### src/rtl/des_pkg.sv
// DES key-schedule constants, state encoding and bit-permutation helpers (FIPS 46-3).
// Tables use FIPS 1-based bit numbering, where bit 1 is the MSB of each vector.
package des_pkg;
   localparam int KEY_W    = 64;
   localparam int CD_W     = 28;
   localparam int SUBKEY_W = 48;

   localparam int PC1_TAB [0:55] = '{
      57, 49, 41, 33, 25, 17,  9,  1, 58, 50, 42, 34, 26, 18,
      10,  2, 59, 51, 43, 35, 27, 19, 11,  3, 60, 52, 44, 36,
      63, 55, 47, 39, 31, 23, 15,  7, 62, 54, 46, 38, 30, 22,
      14,  6, 61, 53, 45, 37, 29, 21, 13,  5, 28, 20, 12,  4
   };

   localparam int PC2_TAB [0:47] = '{
      14, 17, 11, 24,  1,  5,  3, 28, 15,  6, 21, 10,
      23, 19, 12,  4, 26,  8, 16,  7, 27, 20, 13,  2,
      41, 52, 31, 37, 47, 55, 30, 40, 51, 45, 33, 48,
      44, 49, 39, 56, 34, 53, 46, 42, 50, 36, 29, 32
   };

   localparam logic [1:0] SHIFT_TAB [0:15] = '{
      2'd1, 2'd1, 2'd2, 2'd2, 2'd2, 2'd2, 2'd2, 2'd2,
      2'd1, 2'd2, 2'd2, 2'd2, 2'd2, 2'd2, 2'd2, 2'd1
   };

   typedef enum logic [1:0] {
      ST_IDLE   = 2'd0,
      ST_ACTIVE = 2'd1,
      ST_DONE   = 2'd2
   } state_t;

   // PC1 drops the eight parity bits; result is C in [55:28], D in [27:0].
   function automatic logic [2*CD_W-1:0] pc1(input logic [KEY_W-1:0] k);
      logic [2*CD_W-1:0] r;
      r = '0;
      for (int i = 0; i < 2*CD_W; i++) begin
         r[2*CD_W-1-i] = k[KEY_W-PC1_TAB[i]];
      end
      return r;
   endfunction

   function automatic logic [CD_W-1:0] rotl28(input logic [CD_W-1:0] x, input logic [1:0] n);
      logic [CD_W-1:0] r;
      case (n)
         2'd1:    r = {x[CD_W-2:0], x[CD_W-1]};
         2'd2:    r = {x[CD_W-3:0], x[CD_W-1:CD_W-2]};
         default: r = x;
      endcase
      return r;
   endfunction

   function automatic logic [CD_W-1:0] rotr28(input logic [CD_W-1:0] x, input logic [1:0] n);
      logic [CD_W-1:0] r;
      case (n)
         2'd1:    r = {x[0], x[CD_W-1:1]};
         2'd2:    r = {x[1:0], x[CD_W-1:2]};
         default: r = x;
      endcase
      return r;
   endfunction

   function automatic logic key_parity_ok(input logic [KEY_W-1:0] k);
      logic ok;
      ok = 1'b1;
      for (int b = 0; b < KEY_W/8; b++) begin
         if (!(^k[8*b +: 8])) ok = 1'b0;
      end
      return ok;
   endfunction
endpackage

### src/rtl/des_pc2.sv
// PC2 compression of the 56-bit C||D state into a 48-bit subkey; purely combinational,
// zero latency, no flow control.
module des_pc2
   import des_pkg::*;
(
   input  logic [2*CD_W-1:0]   cd,
   output logic [SUBKEY_W-1:0] subkey
);

   always_comb begin
      subkey = '0;
      for (int i = 0; i < SUBKEY_W; i++) begin
         subkey[SUBKEY_W-1-i] = cd[2*CD_W-PC2_TAB[i]];
      end
   end

endmodule

### src/rtl/des_key_sched_rev.sv
// DES subkey sequencer, forward (K1..K16) or reverse (K16..K1); first subkey 1 cycle after start,
// advances only on valid&ready and holds otherwise. Byte parity check built with DES_KEY_PARITY_CHK_EN.
module des_key_sched_rev
   import des_pkg::*;
(
   input  logic                clk,
   input  logic                rst_n,
   input  logic                start,
   input  logic                decrypt,
   input  logic [KEY_W-1:0]    key,
   input  logic                abort,
   input  logic                subkey_ready,
   output logic [SUBKEY_W-1:0] subkey,
   output logic                subkey_valid,
   output logic [3:0]          key_num,
   output logic                busy,
   output logic                done,
   output logic                parity_err
);

   state_t            state, state_nxt;
   logic [CD_W-1:0]   c_reg, d_reg;
   logic [3:0]        round;
   logic              dec_mode;
   logic              load, step;
   logic [2*CD_W-1:0] pc1_key;
   logic [3:0]        shift_idx;
   logic [1:0]        shift_amt;
   logic [SUBKEY_W-1:0] pc2_out;

`ifdef DES_KEY_PARITY_CHK_EN
   logic perr_set, perr_reg, key_par_ok;
   assign key_par_ok = key_parity_ok(key);
`endif

   assign pc1_key = pc1(key);

   des_pc2 u_pc2 (
      .cd     ({c_reg, d_reg}),
      .subkey (pc2_out)
   );

   always_ff @(posedge clk or negedge rst_n) begin
      if (!rst_n) state <= ST_IDLE;
      else        state <= state_nxt;
   end

   always_comb begin
      state_nxt = state;
      load      = 1'b0;
      step      = 1'b0;
`ifdef DES_KEY_PARITY_CHK_EN
      perr_set  = 1'b0;
`endif
      case (state)
         ST_IDLE: begin
            if (start && !abort) begin
`ifdef DES_KEY_PARITY_CHK_EN
               if (key_par_ok) begin
                  state_nxt = ST_ACTIVE;
                  load      = 1'b1;
               end else begin
                  perr_set  = 1'b1;
               end
`else
               state_nxt = ST_ACTIVE;
               load      = 1'b1;
`endif
            end
         end
         ST_ACTIVE: begin
            if (abort) begin
               state_nxt = ST_IDLE;
            end else if (subkey_ready) begin
               step = 1'b1;
               if (round == 4'd15) state_nxt = ST_DONE;
            end
         end
         ST_DONE:  state_nxt = ST_IDLE;
         default:  state_nxt = ST_IDLE;
      endcase
   end

   // Shift for the next subkey: forward uses the upcoming round's amount,
   // reverse undoes the amount that produced the current subkey.
   assign shift_idx = dec_mode ? (4'd15 - round) : (round + 4'd1);
   assign shift_amt = SHIFT_TAB[shift_idx];

   always_ff @(posedge clk or negedge rst_n) begin
      if (!rst_n) begin
         c_reg    <= '0;
         d_reg    <= '0;
         round    <= '0;
         dec_mode <= 1'b0;
      end else if (load) begin
         dec_mode <= decrypt;
         round    <= '0;
         if (decrypt) begin
            c_reg <= pc1_key[2*CD_W-1:CD_W];
            d_reg <= pc1_key[CD_W-1:0];
         end else begin
            c_reg <= rotl28(pc1_key[2*CD_W-1:CD_W], 2'd1);
            d_reg <= rotl28(pc1_key[CD_W-1:0], 2'd1);
         end
      end else if (step) begin
         round <= round + 4'd1;
         // The 16th subkey already sits at total rotation 28, so the last handshake leaves C/D alone.
         if (round != 4'd15) begin
            if (dec_mode) begin
               c_reg <= rotr28(c_reg, shift_amt);
               d_reg <= rotr28(d_reg, shift_amt);
            end else begin
               c_reg <= rotl28(c_reg, shift_amt);
               d_reg <= rotl28(d_reg, shift_amt);
            end
         end
      end
   end

`ifdef DES_KEY_PARITY_CHK_EN
   always_ff @(posedge clk or negedge rst_n) begin
      if (!rst_n) perr_reg <= 1'b0;
      else        perr_reg <= perr_set;
   end
   assign parity_err = perr_reg;
`else
   assign parity_err = 1'b0;
`endif

   assign busy         = (state != ST_IDLE);
   assign subkey_valid = (state == ST_ACTIVE);
   assign done         = (state == ST_DONE);
   assign subkey       = subkey_valid ? pc2_out : '0;
   assign key_num      = subkey_valid ? (dec_mode ? (4'd15 - round) : round) : 4'd0;

endmodule

### config.mk
export PLATFORM = asap7
export DESIGN_NAME = des_key_sched_rev
export DESIGN_NICKNAME = d
export VERILOG_FILES = /design/src/rtl/des_pkg.sv /design/src/rtl/des_pc2.sv /design/src/rtl/des_key_sched_rev.sv
export SDC_FILE = /design/constraint.sdc
export NUM_CORES = 1
export LEC_CHECK = 0
export BUFFER_PORTS_ARGS = -buffer_cell BUFx2_ASAP7_75t_R
export CAP_MARGIN = 5
export CORE_ASPECT_RATIO = 1.2
export CORE_MARGIN = 1.5
export CORE_UTILIZATION = 59
export CORNER = WC
export CTS_BUF_LIST = BUFx2_ASAP7_75t_R
export CTS_CLUSTER_SIZE = 10
export DETAILED_ROUTE_END_ITERATION = 6
export MAX_ROUTING_LAYER = M5
export PLACE_DENSITY_LB_ADDON = 0.05
export SLEW_MARGIN = 25
export SYNTH_ARGS = -nofsm -noshare
export SYNTH_HDL_FRONTEND = slang
export SYNTH_HIERARCHICAL = 1
export SYNTH_MINIMUM_KEEP_SIZE = 0
export SYNTH_SLANG_ARGS = --single-unit
### constraint.sdc
# times in ps, capacitances in fF
create_clock -name clk -period 1150 [get_ports clk]
set_clock_uncertainty 10 [all_clocks]
set_input_delay 115 -clock clk [delete_from_list [all_inputs] [get_ports clk]]
set_output_delay 115 -clock clk [all_outputs]
set_load 2 [all_outputs]
Yosys cells after proc, flatten, opt, wreduce, memory -nomap -nowiden. Memories as Yosys holds them, arrays and structs flattened. Index checks and enable logic that the tools add are counted.

Register bits after elaboration: 63. ROM bits: 32. Bits of input ports: 70. Output and inout port bits: 56. Memories: 1.

Memory list: (no name shown) (words 16, bits a word 2, read ports 1, clocked after Yosys merged registers in 0, wr ports 0, line des_key_sched_rev.sv:87) `assign shift_amt = SHIFT_TAB[shift_idx];`.

Add/subtract/negate cells: 2. $lt $le $gt $ge: 1. Equal/unequal tests: 9. Mux-type cells: 32. Bitwise logic cells: 1. Reductions and logical operators: 9.

Operators with widths (number): 28-bit two-way mux (10); 28-bit case mux with 2 select lines (4); 48-bit two-way mux (1); 4-bit two-way mux (5); 2-bit two-way mux (6); 3-bit AND reduction (2); 2-bit nonzero test (3); 5-bit >= comparator, second input constant (1); 1-bit two-way mux (5); 4-bit inverter with 5-bit output (1); 4-bit by 1-bit adder with 4-bit output, second input constant (1); 2-bit by 1-bit equality test with 1-bit output, second input constant (2); 2-bit equality test, second input constant (2); 4-bit equality test, second input constant (1); 4-bit inequality test, second input constant (1); 2-bit case mux with 2 select lines (1); 4-bit subtractor, first input constant (1); 3-bit by 2-bit inequality test with 1-bit output, second input constant (1); 3-bit inequality test, second input constant (1); 3-bit nonzero test (1); 2-bit logical NOT (1); 2-bit inequality test, second input constant (1); 1-bit logical AND (1); 1-bit logical NOT (1).

Logic depth before layout (Yosys ltp). Gate-level depths: netlist of run 1.

Word-level depth: 12. Mapped depth: 8. Depth with buffers taken out: 6.

By module. The synthesis of run 1 kept the hierarchy.

Modules (own cells, without submodules): des_key_sched_rev (times used 1, cells an instance 742, area each 86.153 um2); des_pc2 (times used 1, cells an instance 48, area each 3.499 um2).

Worst setup path before layout of run 1. OpenSTA, ideal clock, no wires.

Kind: register to register. Start: register round[3]. End: register d_reg[18]. Setup time: 41.2 ps. Data arrival time: 430.0 ps. Required time: 1098.8 ps. Path slack: 668.8 ps. Stages on the path, launching flop included: 8. Buffers on the path: 2. Cell sequence: DFFASRHQNx1 AOI211x1 OR2x2 BUFx6f BUFx12f OR3x1 OA211x2 AOI22x1.

Word-level cells in the longest chain between the ends: 12.

Ends and longest elaborated chain: start: declaration (line des_key_sched_rev.sv:23) `logic [3:0] round;`; start signal: assignment (line des_key_sched_rev.sv:106) `round <= round + 4'd1;`; 4-bit by 1-bit adder with 4-bit output or 4-bit subtractor (tied branches) (line des_key_sched_rev.sv:86) `assign shift_idx = dec_mode ? (4'd15 - round) : (round + 4'd1);`; 4-bit two-way mux (line des_key_sched_rev.sv:86); 4-bit inverter with 5-bit output (not written as such) (line des_key_sched_rev.sv:87); memory read 16 x 2 bit; 2-bit two-way mux (not written as such) (2 in series) (line des_key_sched_rev.sv:87); 2-bit equality test or 2-bit by 1-bit equality test with 1-bit output (tied branches) (line des_pkg.sv:45, des_pkg.sv:55); 28-bit case mux with 2 select lines (on tied branches) (line des_pkg.sv:45, des_pkg.sv:55); 28-bit two-way mux (line des_key_sched_rev.sv:109) `if (dec_mode) begin`; 28-bit two-way mux (line des_key_sched_rev.sv:108) `if (round != 4'd15) begin`; 28-bit two-way mux (line des_key_sched_rev.sv:105) `end else if (step) begin`; 28-bit two-way mux (line des_key_sched_rev.sv:95) `end else if (load) begin`; end signal: assignment (line des_key_sched_rev.sv:100) `d_reg <= pc1_key[CD_W-1:0];`; end signal: assignment (line des_key_sched_rev.sv:111) `d_reg <= rotr28(d_reg, shift_amt);`; end signal: assignment (line des_key_sched_rev.sv:114) `d_reg <= rotl28(d_reg, shift_amt);`; end: declaration (line des_key_sched_rev.sv:22) `logic [CD_W-1:0] c_reg, d_reg;`.

Parallel ways exist; a longest one is shown, timed or not. The select of a mux whose other input is x is not followed. A chain may end at the register's enable or synchronous reset.

Worst setup path in the final report of run 1.
Start: register round[1]. End: register d_reg[14].

Same word-level chain as after synthesis.

==> results of run 1 <==
-- worst max-delay path by stage --
stage                   from  slack (ps)  cells past startpoint         to
finish              round[1]         376                      8  d_reg[14]
detailed placement  round[1]         378                      6  d_reg[20]
global route        round[0]         359                      8  d_reg[24]
CTS                 round[1]         370                      6  d_reg[20]
floorplan           round[3]         669                      7  d_reg[18]
global placement    round[0]         382                      6  d_reg[20]
-- power by group --
| part | internal [W] | leakage (nW) | total, W | switching [W] |
|---|---|---|---|---|
| logic | 0.0000895 | 846 | 0.000176 | 0.0000853 |
| registers | 0.0000780 | 170 | 0.0000968 | 0.0000186 |
| clock network | 0.00000846 | 12.7 | 0.0000260 | 0.0000175 |
-- metal layers --
layer	vias up	share of wire
M1	2897	-
M7	-	0
M4	78	0.13
M2	4245	0.33
M3	773	0.50
M6	0	0
M5	0	0.033
-- logic make-up (layout without fill, tap and decap cells) --
logic type             after synthesis  count (layout)
AND/OR/NAND/NOR                    280             280
flip-flops                          63              63
XOR/XNOR                             4               4
other                                2              64
AO/OA/AOI/OAI                      241             241
buffers and inverters              200             226
-- critical path: cells and delay by family, from the launching register on --
kind	cells	cell delay (ps)
AND/OR/NAND/NOR	3	324
AO/OA/AOI/OAI	2	113
flip-flops	1	136
buffers and inverters	3	166
-- Yosys cell counts --
| cell | instances |
|---|---|
| AO31x2 | 2 |
| AO21x1 | 76 |
| AO32x1 | 7 |
| DFFASRHQNx1 | 63 |
| AOI21x1 | 9 |
| OR3x1 | 48 |
| AND5x1 | 1 |
| AND4x1 | 1 |
| AND3x1 | 112 |
| OA21x2 | 46 |
| NAND2x1 | 49 |
| XOR2x2 | 4 |
| BUFx2 | 118 |
| AND4x2 | 1 |
| BUFx12f | 2 |
| OR2x2 | 7 |
| TIELOx1 | 1 |
| OA222x2 | 1 |
| OR4x1 | 1 |
| AOI211x1 | 1 |
| AOI22x1 | 9 |
| OAI22x1 | 1 |
| BUFx3 | 5 |
| OA33x2 | 47 |
| NOR2x2 | 1 |
| BUFx6f | 3 |
| OA211x2 | 41 |
| INVx1 | 71 |
| INVx2 | 1 |
| TIEHIx1 | 1 |
| NOR2x1 | 5 |
| AND2x2 | 54 |
| OAI21x1 | 1 |
-- per-stage QoR --
step,setup WS (ps),instance area [µm²]
floorplan,669,92.4
global placement,382,94.7
detailed placement,378,95.3
CTS,370,96.3
global route,359,97.7
finish,376,97.7
-- cell type report --
type | count | area, µm²
multi-input cells | 525 | 52.5
flip-flops and latches | 63 | 23.9
well taps | 98 | 2.86
tie cells | 64 | 2.80
fillers | 887 | 50.9
clock buffers | 12 | 0.875
repair buffers | 140 | 11.4
clock inverters | 2 | 0.117
inverters | 72 | 3.19
-- cell usage in the layout, fill, tap and decap left out, drive strengths merged, types with 47 or more instances in the layout --
cell | netlist | layout
BUF | 128 | 152
AND3 | 112 | 112
AO21 | 76 | 76
INV | 72 | 74
DFFASRHQN | 63 | 63
TIEHI | 1 | 63
AND2 | 54 | 54
NAND2 | 49 | 49
OR3 | 48 | 48
OA33 | 47 | 47
==> results.tsv, run 1 <==
metric	value	unit
Post-CTS Setup Repair Bufs	0	
Power Density	3060	nW/µm²
ANT cells	0	
#FFs+latches synth	63	
Slowest-stage cell, CP	AND4x2	
total CTS buffers	9	
CP Max Fanout	35	
unrepaired setup endpoints after global routing	false	
P&R area growth vs syn	8.95	%
placed insts	954	
Synth Warn #	33	
Detail Placement HPWL	1.60	mm
GRT Residual Overflow	0	
RePlAce Congestion	0.619	
worst r2r src	round[1]	
worst min-delay path category	in -> async	
M3 GRT Util	0.256	
post_cts resized	0	
XOR/XNOR Fraction of Synth Area	0.00716	
# IOs	126	
post-synthesis simple-gate area fraction	0.275	
Rel. slew slack	0.235	
CP Cell Sequence	AND4x2 > OR2x2 > BUFx3 > BUFx12f > BUFx12f > NAND2x1 > OA211x2 > OA33x2	
hold slack	29.7	ps
Gate Count Post-Synth	790	
Routed Antenna Nets	0	
Final Max Slew Viols	0	
top cell type by total area after synthesis	DFFASRHQNx1	
busiest grt layer	M2	
hold_buf cts	0	
M4 usage	0.0279	
WP data arrival	853	ps
WL M2	781	µm
chip height	16.5	µm
reg-to-reg endpoint	d_reg[14]	
CTS tree	built	
Mapped Area	89.7	µm²
Die Wd	14.3	µm
VDD IR max	1470	µV
fmax	1.29	GHz
Crit path top cell by count	BUFx12f	
Worst-path clk slew	47	ps
htree depth	3	
GR Util All Layers	0.155	
setup slack, reg-to-reg	376	ps
DR vias	7993	
die area	235	µm²
Max Buffers Root-to-Sink	2	
M2 usage	0.261	
status	finished clean	
Slew @ Worst Pin	245	ps
Sink Count	63	
Final nets	945	
nature of the critical path endpoint	register	
post-synthesis sequential area ratio	0.266	
clock period minus worst slack	774	ps
initial core utilization	0.603	
Pleak	1030	nW
post-synthesis adder-cell area fraction	0	
vias in the first global route	7269	
final setup fails	0	
CP peak stage delay	159	ps
fin crit share	0.673	
Max-Cap Viols	0	
M3 Wirelength	1.18	mm
combinational family with the most area after synthesis	compound AO/OA/AOI/OAI gates	
DRC Markers	0	
total wire length	2.35	mm
first-pass GRT wire length	3.67	mm
Setup Crit Path Kind	reg -> reg	
largest net degree at the start of global routing	62	
WL M4	305	µm
drt first pass iters	4	
number of cell rows	49	
routed len/inst	2.41	µm
CP required	1230	ps
Power Total	0.000298	W
Final Core Density	0.657	
root buffer cell	BUFx2	
syn_area_per_cell	0.113	µm²
Yosys cell types	33	
share of cells above drive strength 1	0.411	
synth top area cells	DFFASRHQNx1, AND3x1, BUFx2, OA33x2, AO21x1	
R2R cell count	8	
port buffer count	116	
vias per inst	8.19	
Compound-Gate Fraction of Synth Area	0.304	
Startpoint Class	register	
CORE AREA	149	µm²
Layout Cells excl Fill	976	
Skew-Pair Late Insertion Delay	95	ps
Fin. Hold Viols	0	
1st-iter DRT viols	316	
final setup TNS	0	ps
Yosys top cell area share	0.266	
No activity file was read; power rests on OpenSTA's default activity.
==> run 2, diff against run 1 <==
--- a/config.mk
+++ b/config.mk
@@ -9,7 +9,7 @@
 export CAP_MARGIN = 5
 export CORE_ASPECT_RATIO = 1.2
 export CORE_MARGIN = 1.5
-export CORE_UTILIZATION = 59
+export CORE_UTILIZATION = 53
 export CORNER = WC
 export CTS_BUF_LIST = BUFx2_ASAP7_75t_R
 export CTS_CLUSTER_SIZE = 10
==> constraint.sdc (replaced) <==
# times in ps, capacitances in fF
create_clock -name clk -period 630 [get_ports clk]
set_clock_uncertainty 10 [all_clocks]
set_input_delay 63 -clock clk [delete_from_list [all_inputs] [get_ports clk]]
set_output_delay 63 -clock clk [all_outputs]
set_load 2 [all_outputs]
==> run 2 against run 1 <==
Setup slack worse by 290 ps. Non-clock buffer count grew 10. Final area is 0.84% higher. Wire length is 4.9% higher. Via count is 1.6% higher. Total power up 83%. Critical path depth down 3. Sequential cell count unchanged. Final cell count up 1.6%. Critical path type unchanged. Critical endpoint is now c_reg[7]. Highest routed layer unchanged.
==> results.tsv, run 2 (synthesis gave the netlist of run 1 again) <==
metric	value	unit
status	finished clean	
Die Wd	14.9	µm
Post-CTS Setup Repair Bufs	0	
fin crit share	0.870	
hold slack	20.2	ps
port buffer count	116	
CP peak stage delay	137	ps
ANT cells	0	
Skew-Pair Late Insertion Delay	97	ps
P&R area growth vs syn	9.86	%
GRT Residual Overflow	0	
crit path launch	round[1]	
Crit path buffers/inverters	1	
CORE AREA	166	µm²
share of cells above drive strength 1	0.418	
most frequent cells in the layout	BUFx2, AND3x1, AO21x1	
most common cell after layout, fill and taps aside	BUFx2	
Routed Antenna Nets	0	
vias in the first global route	7564	
Power Density	5540	nW/µm²
CTS tree	built	
worst r2r src	round[1]	
total wire length	2.46	mm
final setup fails	0	
largest net degree at the start of global routing	55	
drt first pass iters	4	
WL M2	834	µm
GR Util All Layers	0.147	
Placement Cell Area	96.1	µm²
Final nets	955	
vias per inst	8.18	
worst min-delay path category	in -> async	
unrepaired setup endpoints after global routing	false	
WP data arrival	599	ps
Rel. slew slack	0.278	
VDD IR max	1350	µV
Slowest-stage cell, CP	DFFASRHQNx1	
Setup Crit Path Kind	reg -> reg	
Sink Count	63	
WL M4	291	µm
Slew @ Worst Pin	231	ps
CP required	681	ps
Final Max Slew Viols	0	
CP Cell Sequence	OR4x1 > AND5x1 > BUFx5 > NOR2x2 > AOI22x1	
chip height	17.2	µm
number of cell rows	52	
# IOs	126	
Worst path depth	5	
Max-Cap Viols	0	
total CTS buffers	9	
Max Buffers Root-to-Sink	2	
reg-to-reg endpoint	c_reg[7]	
crit path capture	c_reg[7]	
final setup TNS	0	ps
M3 Wirelength	1.24	mm
Startpoint Class	register	
initial core utilization	0.540	
R2R cell count	5	
Worst-path clk slew	49	ps
htree depth	3	
root buffer cell	BUFx2	
fmax	1.82	GHz
first-pass GRT wire length	3.83	mm
RePlAce Congestion	0.644	
1st-iter DRT viols	254	
Detail Placement HPWL	1.68	mm
CP Max Fanout	26	
DR vias	8118	
DRC Markers	0	
final instance area	98.5	µm²
clock period minus worst slack	548	ps
setup slack, reg-to-reg	82	ps
die area	256	µm²
Pleak	1040	nW
nature of the critical path endpoint	register	
Fin. Hold Viols	0	
Final Core Density	0.593	
delay-heaviest family, CP	simple AND/OR/NAND/NOR gates	
routed len/inst	2.48	µm
## run 2: worst min path at each step
stage,endpoint,from,slack [ps],cells after the start
after CTS,c_reg[15],rst_n,19,2
after global routing,d_reg[26],rst_n,14,4
final,c_reg[16],rst_n,20,4
after floorplan,c_reg[0],rst_n,25,0
after global placement,c_reg[7],c_reg[7],74,1
after detailed placement,c_reg[7],c_reg[7],76,1
## run 2: final cells by class
cell class                 count  area, µm²
tap                          104       3.03
fill                         982       67.5
timing repair buffer         150       12.1
clock buffer                  11      0.802
tie                           64       2.80
multi-input combinational    525       52.5
inverter                      72       3.19
sequential                    63       23.9
clock inverter                 3      0.175
## run 2: repair_timing
action                                 in CTS  in global routing
hold buffers                                1                  2
endpoints found under the hold margin      46                 13
gates resized for setup                     0                  0
## run 2: where the power goes
part           internal (W)   total, W  switching, W
sequential         0.000142   0.000177     0.0000345
combinational      0.000162   0.000321      0.000157
clock             0.0000146  0.0000476     0.0000330
## run 2: per-stage QoR
step           cells  total power (W)  setup slack, ps
2_1_floorplan    852         0.000470              149
3_3_place_gp     969         0.000490              101
3_5_place_dp     969         0.000493             99.7
4_1_cts          984         0.000539             86.8
5_1_grt          992         0.000563             66.2
6_report         992         0.000545             81.7
## run 2: worst min-delay path: stages
cell and delay [ps]:
BUFx2 19, BUFx2 23, BUFx2 23, BUFx3 46
## run 2: metal layers
metal,GRT usage,part of all wire
M7,-,0
M6,-,0
M5,0.0333,0.039
M4,0.0301,0.12
M3,0.239,0.50
M2,0.244,0.34
==> run 3, diff against run 2 <==
--- a/config.mk
+++ b/config.mk
@@ -7,9 +7,11 @@
 export LEC_CHECK = 0
 export BUFFER_PORTS_ARGS = -buffer_cell BUFx2_ASAP7_75t_R
 export CAP_MARGIN = 5
+export CELL_PAD_IN_SITES_DETAIL_PLACEMENT = 1
+export CELL_PAD_IN_SITES_GLOBAL_PLACEMENT = 1
 export CORE_ASPECT_RATIO = 1.2
 export CORE_MARGIN = 1.5
-export CORE_UTILIZATION = 53
+export CORE_UTILIZATION = 40
 export CORNER = WC
 export CTS_BUF_LIST = BUFx2_ASAP7_75t_R
 export CTS_CLUSTER_SIZE = 10
==> run 3 against run 2 <==
Critical path depth did not move. Register-to-register slack better by 10 ps. Final area increased by 0.40%. Setup slack better by 10 ps. Clock power rose by 4%. Maximum frequency up 1.9%. Sequential cell count unchanged. Final cell count up 1.8%. Hold slack got worse by 1.3 ps. Total power up 0.47%. Non-clock buffer count unchanged. Critical endpoint is now c_reg[26]. Largest cell class unchanged.
==> results.tsv, run 3 (synthesis gave the netlist of run 1 again) <==
metric	value	unit
status	finished clean	
die area	323	µm²
total CTS buffers	9	
M2 usage	0.218	
Slowest-stage cell, CP	AND5x1	
M3 GRT Util	0.213	
vias in the first global route	7798	
number of cell rows	60	
RePlAce Congestion	0.639	
Max Buffers Root-to-Sink	2	
CP peak stage delay	119	ps
crit path launch	state[1]	
clock period minus worst slack	538	ps
final setup fails	0	
M3 Wirelength	1.38	mm
Crit path top cell by count	BUFx3	
port buffer count	116	
WP data arrival	622	ps
routed len/inst	2.71	µm
most frequent cells in the layout	BUFx2, AND3x1, AO21x1	
1st-iter DRT viols	245	
Skew-Pair Late Insertion Delay	101	ps
Placement Cell Area	96.4	µm²
Slew @ Worst Pin	219	ps
CP Max Fanout	56	
M4 usage	0.0241	
Routed Antenna Nets	0	
drt first pass iters	4	
P&R area growth vs syn	10.3	%
largest net degree at the start of global routing	57	
Worst-path clk slew	51	ps
first-pass GRT wire length	4.22	mm
GR Util All Layers	0.130	
Final Max Slew Viols	0	
busiest grt layer	M2	
final instance area	98.9	µm²
fmax	1.86	GHz
Post-CTS Setup Repair Bufs	0	
WL M2	1.03	mm
ANT cells	0	
Max-Cap Viols	0	
chip height	19.4	µm
unrepaired setup endpoints after global routing	false	
nature of the critical path endpoint	register	
DRC Markers	0	
final setup TNS	0	ps
vias per inst	7.91	
DR vias	7986	
htree depth	3	
hold slack	18.9	ps
worst min-delay path category	in -> async	
WL M4	237	µm
worst r2r src	state[1]	
Power Density	5540	nW/µm²
Fin. Hold Viols	0	
root buffer cell	BUFx2	
Die Wd	16.7	µm
CTS tree	built	
VDD IR max	1560	µV
Pleak	1030	nW
CP Cell Sequence	BUFx3 > AND5x1 > BUFx3 > OA222x2 > AOI22x1	
Rel. slew slack	0.315	
# IOs	126	
initial core utilization	0.407	
Setup Crit Path Kind	reg -> reg	
total wire length	2.74	mm
Final Core Density	0.449	
most common cell after layout, fill and taps aside	BUFx2	
Sink Count	63	
Startpoint Class	register	
CP required	714	ps
Power Total	0.000548	W
GRT Residual Overflow	0	
CORE AREA	220	µm²
share of cells above drive strength 1	0.419	
Final nets	955	
fin crit share	0.854	
Detail Placement HPWL	1.90	mm
[run 3: worst max-delay path, delay by kind of cell (launching register included)]
family,cells,cell delay [ps]
buf+inv,2,202
simple gates,1,119
compound gates,2,95
flops,1,96
[run 3: cell type report]
type / count / area (µm²)
multi-input cells: 525 / 52.5
clock buffers: 10 / 0.729
flip-flops and latches: 63 / 23.9
inverters: 72 / 3.21
well taps: 120 / 3.50
clock inverters: 6 / 0.365
fillers: 1580 / 122
tie cells: 64 / 2.80
repair buffers: 150 / 11.9
[run 3: report_power, final]
part | total, W | internal [W] | switching [W]
clock network | 0.0000495 | 0.0000146 | 0.0000349
registers | 0.000177 | 0.000142 | 0.0000341
logic | 0.000322 | 0.000161 | 0.000160
total | 0.000548 | 0.000318 | 0.000229
[run 3: repair_timing]
item,in CTS,in global routing
endpoints found under the hold margin,30,9
hold buffers,2,2
resized for setup,0,0
[run 3: path summary, 6_finish.rpt]
check / slack (ps) / endpoint / cells after the start
worst max-delay path: 92 / c_reg[26] / 5
worst min-delay path: 19 / c_reg[17] / 4
worst max register to register: 92 / c_reg[26] / 5
worst min register to register: 76 / c_reg[7] / 1
max in group asynchronous: 459 / state[0] / 6
min in group clk: 37 / dec_mode / 3
[run 3: metal layers]
layer | vias to the layer above | share of wire
M1 | 2919 | -
M2 | 4451 | 0.37
M3 | 523 | 0.50
M4 | 93 | 0.086
M5 | 0 | 0.035
M6 | 0 | 0
M7 | - | 0
[run 3: metrics by stage]
stage	instances	setup slack, ps
4_1_cts	1002	94.9
2_1_floorplan	852	149
3_5_place_dp	984	99.2
6_report	1010	91.9
3_3_place_gp	984	107
5_1_grt	1010	70.3
